$ cat src/rtl/branch_target_buffer_nway_pkg.sv
// branch_target_buffer_nway_pkg: shared LRU age-step and direction-counter helpers for the BTB
package branch_target_buffer_nway_pkg;
  function automatic int unsigned age_next(input int unsigned age, input int unsigned touched_age);
    return (age == touched_age) ? 0 : (age < touched_age) ? age + 1 : age;
  endfunction
  function automatic int unsigned cnt_step(input int unsigned cnt, input logic up, input int unsigned cnt_w);
    return up ? ((cnt == (32'd1 << cnt_w) - 1) ? cnt : cnt + 1) : ((cnt == 0) ? 0 : cnt - 1);
  endfunction
  function automatic int unsigned weak_taken(input int unsigned cnt_w);
    return 32'd1 << (cnt_w - 1);
  endfunction
endpackage

$ cat src/rtl/branch_target_buffer_nway_lru_set.sv
// branch_target_buffer_nway_lru_set: one set's true-LRU age vector and victim choice
//   clk, rst_n          clock, async active-low reset (ages return to age[w]=w)
//   flush               ages return to age[w]=w
//   touch, touch_way    make touch_way MRU
//   valid               per-way valid mask of this set
//   victim              lowest invalid way, else the oldest way
module branch_target_buffer_nway_lru_set
  import branch_target_buffer_nway_pkg::*;
#(
  parameter int WAY_N = 2,
  parameter int WAY_W = $clog2(WAY_N)
) (
  input  logic             clk,
  input  logic             rst_n,
  input  logic             flush,
  input  logic             touch,
  input  logic [WAY_W-1:0] touch_way,
  input  logic [WAY_N-1:0] valid,
  output logic [WAY_W-1:0] victim
);
  logic [WAY_W-1:0] age [WAY_N];
  always_ff @(posedge clk or negedge rst_n)
    if (!rst_n) for (int w = 0; w < WAY_N; w++) age[w] <= WAY_W'(w);
    else for (int w = 0; w < WAY_N; w++)
      age[w] <= flush ? WAY_W'(w) : touch ? WAY_W'(age_next(32'(age[w]), 32'(age[touch_way]))) : age[w];
  // Descending scans so the lowest index wins; invalid ways override the oldest way.
  always_comb begin
    victim = '0;
    for (int w = WAY_N - 1; w >= 0; w--) if (age[w] == WAY_W'(WAY_N - 1)) victim = WAY_W'(w);
    for (int w = WAY_N - 1; w >= 0; w--) if (!valid[w]) victim = WAY_W'(w);
  end
endmodule

$ cat src/rtl/branch_target_buffer_nway.sv
// branch_target_buffer_nway: N-way set-associative BTB with saturating direction counters and true-LRU
//   clk, rst_n                   clock, async active-low reset
//   flush                        invalidate every entry
//   search_stb/search_inst_addr  fetch lookup; registered result one cycle later
//   search_valid/hit/predict_branch/addr   lookup result (addr=0 on miss)
//   jump_stb/valid/addr/inst_addr          resolved-branch update from execute
module branch_target_buffer_nway
  import branch_target_buffer_nway_pkg::*;
#(
  parameter int SET_N  = 16,
  parameter int WAY_N  = 2,
  parameter int CNT_W  = 2,
  parameter int ADDR_W = 32
) (
  input  logic              clk,
  input  logic              rst_n,
  input  logic              flush,
  input  logic              search_stb,
  input  logic [ADDR_W-1:0] search_inst_addr,
  output logic              search_valid,
  output logic              search_hit,
  output logic              search_predict_branch,
  output logic [ADDR_W-1:0] search_addr,
  input  logic              jump_stb,
  input  logic              jump_valid,
  input  logic [ADDR_W-1:0] jump_addr,
  input  logic [ADDR_W-1:0] jump_inst_addr
);
  localparam int IDX_W = $clog2(SET_N);
  localparam int WAY_W = $clog2(WAY_N);
  localparam int TAG_W = ADDR_W - 2 - IDX_W;
  logic [WAY_N-1:0]  valid  [SET_N];
  logic [TAG_W-1:0]  tag    [SET_N][WAY_N];
  logic [ADDR_W-1:0] target [SET_N][WAY_N];
  logic [CNT_W-1:0]  cnt    [SET_N][WAY_N];
  logic [IDX_W-1:0] s_idx, j_idx;
  logic [TAG_W-1:0] s_tag, j_tag;
  logic [WAY_W-1:0] s_way, j_way, j_sel;
  logic             s_hit, j_hit, s_ok, upd, s_touch;
  logic [SET_N-1:0] touch;
  logic [WAY_W-1:0] touch_way [SET_N];
  logic [WAY_W-1:0] victim    [SET_N];
  logic             unused_low;
  assign unused_low = ^{search_inst_addr[1:0], jump_inst_addr[1:0]};
  assign s_idx = search_inst_addr[IDX_W+1:2];
  assign s_tag = search_inst_addr[ADDR_W-1:IDX_W+2];
  assign j_idx = jump_inst_addr[IDX_W+1:2];
  assign j_tag = jump_inst_addr[ADDR_W-1:IDX_W+2];
  always_comb begin
    s_hit = 1'b0;
    s_way = '0;
    j_hit = 1'b0;
    j_way = '0;
    for (int w = 0; w < WAY_N; w++) begin
      if (valid[s_idx][w] && tag[s_idx][w] == s_tag) begin
        s_hit = 1'b1;
        s_way = WAY_W'(w);
      end
      if (valid[j_idx][w] && tag[j_idx][w] == j_tag) begin
        j_hit = 1'b1;
        j_way = WAY_W'(w);
      end
    end
  end
  // A miss that is not taken leaves the set untouched.
  assign upd     = jump_stb && !flush && (j_hit || jump_valid);
  assign j_sel   = j_hit ? j_way : victim[j_idx];
  assign s_ok    = search_stb && !flush;
  // When the update lands in the searched set only the update's recency counts.
  assign s_touch = s_ok && s_hit && !(upd && j_idx == s_idx);
  always_comb
    for (int s = 0; s < SET_N; s++) begin
      touch[s]     = (upd && j_idx == IDX_W'(s)) || (s_touch && s_idx == IDX_W'(s));
      touch_way[s] = (upd && j_idx == IDX_W'(s)) ? j_sel : s_way;
    end
  for (genvar s = 0; s < SET_N; s++) begin : g_set
    branch_target_buffer_nway_lru_set #(.WAY_N(WAY_N)) u_lru (
      .clk      (clk),
      .rst_n    (rst_n),
      .flush    (flush),
      .touch    (touch[s]),
      .touch_way(touch_way[s]),
      .valid    (valid[s]),
      .victim   (victim[s])
    );
  end
  always_ff @(posedge clk or negedge rst_n)
    if (!rst_n) begin
      for (int s = 0; s < SET_N; s++) begin
        valid[s] <= '0;
        for (int w = 0; w < WAY_N; w++) cnt[s][w] <= '0;
      end
    end else if (flush) begin
      for (int s = 0; s < SET_N; s++) valid[s] <= '0;
    end else if (upd) begin
      valid[j_idx][j_sel] <= 1'b1;
      cnt[j_idx][j_sel]   <= j_hit ? CNT_W'(cnt_step(32'(cnt[j_idx][j_sel]), jump_valid, CNT_W))
                                   : CNT_W'(weak_taken(CNT_W));
    end
  // Tag and target storage carries no reset; valid gates every use.
  always_ff @(posedge clk)
    if (upd && jump_valid) begin
      tag[j_idx][j_sel]    <= j_tag;
      target[j_idx][j_sel] <= jump_addr;
    end
  always_ff @(posedge clk or negedge rst_n)
    if (!rst_n) begin
      search_valid          <= 1'b0;
      search_hit            <= 1'b0;
      search_predict_branch <= 1'b0;
      search_addr           <= '0;
    end else begin
      search_valid          <= s_ok;
      search_hit            <= s_ok && s_hit;
      search_predict_branch <= s_ok && s_hit && cnt[s_idx][s_way][CNT_W-1];
      search_addr           <= (s_ok && s_hit) ? target[s_idx][s_way] : '0;
    end
endmodule
$ cat config.mk
export PLATFORM = ihp-sg13g2
export DESIGN_NAME = branch_target_buffer_nway
export DESIGN_NICKNAME = d
export VERILOG_FILES = /design/src/rtl/branch_target_buffer_nway_pkg.sv /design/src/rtl/branch_target_buffer_nway_lru_set.sv /design/src/rtl/branch_target_buffer_nway.sv
export SDC_FILE = /design/constraint.sdc
export NUM_CORES = 2
export LEC_CHECK = 0
export BUFFER_PORTS_ARGS = -buffer_cell sg13g2_buf_2
export CAP_MARGIN = 20
export CORE_MARGIN = 22
export CORE_UTILIZATION = 62
export DETAILED_ROUTE_END_ITERATION = 16
export PLACE_DENSITY = 0.82
export RECOVER_POWER = 100
export SLEW_MARGIN = 20
export SYNTH_ARGS = -nofsm -noshare
export SYNTH_HDL_FRONTEND = slang
export SYNTH_HIERARCHICAL = 1
export SYNTH_SLANG_ARGS = --single-unit
$ cat constraint.sdc
create_clock -name clk -period 2.9 [get_ports clk]
set_input_delay 0.29 -clock clk [delete_from_list [all_inputs] [get_ports clk]]
set_output_delay 0.29 -clock clk [all_outputs]
set_load 0.05 [all_outputs]
==> impl_metrics.py <==
metrics = {
    "pwr": {
        "vdd_drop_max_uv": 7539,
        "leakagePower_nw": 6721,
        "p_per_area_nw_per_um2": 299.9,
    },
    "worst_setup_path": {
        "max_stage_delay_ns": 0.34,
        "arrival_ns": 3.44,
        "critical_path.max_fanout": 8,
        "crit_top_cell": "buf_2",
        "endpoint_kind": "register",
        "cp-start-kind": "primary input",
        "critical_path_class": "primary input to register",
        "cp_cell_sequence": "buf_2, buf_8, buf_2, mux4_1, nand2_2, nand4_1, a22oi_1, nand4_1, nor4_2, nand4_1, buf_4, a21oi_2, buf_2, buf_8, nand3_1, buf_4, buf_2, buf_8, buf_16, mux2_1",
        "worst_ep_required_time_ns": 3.23,
        "critPathBufInv": 10,
        "critPathSlowestCell": "mux4_1",
        "crit_family": "buffers and inverters",
    },
    "placement": {
        "io_buffers": 132,
        "place_hpwl_mm": 324.8,
        "gp_congestion": 0.5653,
        "placed_area_sq_um": 213200,
    },
    "grt": {
        "antenna_found_initial": 1,
        "grt_util_all_layers_pct": 15.00,
        "grt_max_degree": 17,
        "grt.overflow.total": 0,
        "grt_pass1_wl_mm": 617.6,
        "grt_pass1_vias": 70786,
    },
    "clocking": {
        "clk_latency_ns": 0.46,
        "htreeDepth": 6,
        "root_buffer": "buf_16",
        "cts_tree": "done",
        "clockBufferDepth": 4,
        "clkTransAtPathRegs_ns": 0.02,
        "cts.sinks": 2019,
        "cts_buffers": 334,
    },
    "floorplan": {
        "die-width_microns": 599.9,
        "die_area_sq_um": 359900,
        "chipHeight_microns": 599.9,
        "core_area_sq_um": 306500,
        "ioPinCount": 137,
        "nWellTaps": 0,
        "placementRows": 146,
        "start_util_pct": 62.51,
    },
    "logic_synthesis": {
        "synth_area_sq_um": 191600,
        "synth-seq-cells": 2019,
        "yosys.cell_types.count": 38,
        "avgSynthCellArea_sq_um": 27.30,
        "ys_seq_area_share_pct": 51.62,
        "synth_cells": 7017,
        "yosys_warnings": 19,
        "synth_ff_type": "dfrbpq_1",
    },
    "final_layout": {
        "n_fill_cell": 10190,
        "layout-drive-gt1-share_pct": 12.94,
        "final_nets": 10276,
        "diodes": 0,
        "final_cell_mix": "mux2_1, dfrbpq_1, tiehi",
        "fin_area_sq_um": 234400,
        "area_growth_pct": 22.35,
        "final_common_cell": "mux2_1",
    },
    "drt": {
        "wl_metal3_mm": 186.4,
        "wl_metal4_mm": 30.84,
        "drt-metal2-wl_mm": 231.2,
        "routedWlPerCell_microns": 44.17,
        "vias": 70816,
        "first_iter_violations": 5688,
        "drt_first_pass_iters": 5,
        "vias_per_cell": 6.959,
        "wl_mm": 449.4,
        "detail-route-antenna-nets": 0,
        "drc": 0,
    },
    "sta": {
        "worst_slack_ns": -0.2079,
        "finalMaxSlewViolations": 0,
        "min_period_ns": 3.108,
        "drv_fanout": 1,
        "hold_ws_ns": 0.1345,
        "slew_headroom_pct": 75.19,
        "fin_worst_skew_ns": 0.01891,
        "rsz0062_at_grt": "yes",
        "hold_viol": 0,
        "worstMarginPinSlew_ns": 0.6222,
        "finalSetupTns_ns": -118.58,
        "post-route-period-util_pct": 107.2,
        "fmax_mhz": 321.8,
        "setup_viol": 1687,
    },
    "status": {
        "violations": "fanout limit, setup timing",
        "status": "complete, but fails checks",
    },
    "worst_hold_path": {
        "hold_class": "primary input to register",
    },
    "run": {
        "cap_viol_max_count": 0,
    },
}
report_power, final:
part / switching, mW / internal [mW]
Sequential: 0.540 / 39.3
Combinational: 2.11 / 2.59
Clock: 8.84 / 17.0
Total: 11.5 / 58.8
cells in the mapped netlist, types with 3 or more instances:
cell,count,area [sq um]
nand2b_1,86,780.2
or2_1,13,117.9
buf_2,85,771.1
xnor2_1,86,1248
buf_16,85,3856
nor2b_2,16,203.2
nand2_1,109,791.1
nor4_2,8,174.2
nor4_1,20,217.7
nor3_1,22,199.6
buf_8,153,3609
or4_1,7,101.6
nand3_1,82,743.9
mux2_1,2291,41570
xor2_1,22,319.3
or3_1,3,38.10
nor2b_1,39,353.8
mux4_1,708,26980
a21o_1,9,114.3
and2_1,113,1025
nand4_1,35,381.0
a22oi_1,73,791.9
a221oi_1,35,508.0
and4_1,4,58.06
inv_1,88,479.0
o21ai_1,97,880.0
buf_1,333,2417
nor2_1,146,1060
a21oi_1,74,671.3
nand3b_1,3,38.10
dfrbpq_1,2019,98910
buf_4,144,2090
per-stage QoR:
| step | instances | power (mW) | utilization [%] | worst slack, ns |
|---|---|---|---|---|
| 6_report | 10176 | 70.31 | 76.49 | -0.2079 |
| 5_1_grt | 10176 | 71.46 | 76.49 | -0.2495 |
| 4_1_cts | 10075 | 69.87 | 74.95 | 0.0004299 |
| 3_5_place_dp | 9684 | 44.49 | 69.57 | -1.020 |
| 3_3_place_gp | 9683 | 44.36 | 69.57 | -0.8216 |
| 2_1_floorplan | 8872 | 43.21 | - | 0.2509 |
registers in the layout (all words and copies together) (netlist names):
signal                 count
search_addr               32
search_valid               1
cnt                       64
search_hit                 1
valid                     32
g_set.u_lru/age           32
target                  1024
search_predict_branch      1
tag                      832
logic make-up (layout without fill, tap and decap cells):
kind of cell              count (synthesis)  count (layout)  share of synthesized area, %
AOI/OAI and AO/OA                       291             291                         1.571
xor gates and xnor gates                108             108                        0.8182
buffers and inverters                   890            2194                         6.908
DFF                                    2019            2019                         51.62
muxes                                  2999            2999                         35.78
other                                     1            1856                      0.003788
and+or+nand+nor                         709             709                         3.299
routing by layer:
metal / part of all wire (%) / global-route usage, % / up-vias
Metal3: 41 / 23.09 / 3275
Metal2: 51 / 37.19 / 34525
Metal1: - / - / 32901
Metal5: 0.22 / 0.02142 / -
Metal4: 6.9 / 1.130 / 115
layout make-up:
type	instances	area (sq um)	share of cell area, %
clock buffer	338	15330	6.540
inverter	90	493.5	0.2105
multi-input combinational	4107	79620	33.96
sequential	2019	98940	42.20
tie	1856	13470	5.746
timing repair buffer	1766	26570	11.34
what timing repair did:
| item | 4_1_cts | 5_1_grt |
|---|---|---|
| gates cloned | 0 | 0 |
| gates resized for setup | 52 | 350 |
| endpoints found under the setup margin | 1775 | 1891 |
| endpoints found under the hold margin | 125 | 0 |
| setup buffers | 20 | 106 |
| hold buffers | 35 | 0 |
| pin swaps | 11 | 66 |
worst paths after layout:
check | from | endpoint | slack (ns) | cells after the start
max | jump_inst_addr[2] | target[11][55]$_DFFE_PP_ | -0.21 | 20
min in group asynchronous | rst_n | cnt[30]$_DFFE_PN0P_ | 0.65 | 2
min | jump_inst_addr[24] | tag[11][18]$_DFFE_PP_ | 0.13 | 2
min reg2reg | target[13][35]$_DFFE_PP_ | target[13][35]$_DFFE_PP_ | 0.31 | 1
max in group asynchronous | rst_n | search_addr[13]$_DFF_PN0_ | 1.07 | 5
max reg2reg | tag[7][33]$_DFFE_PP_ | target[11][55]$_DFFE_PP_ | -0.10 | 17
(Power assumes the default switching activity.)
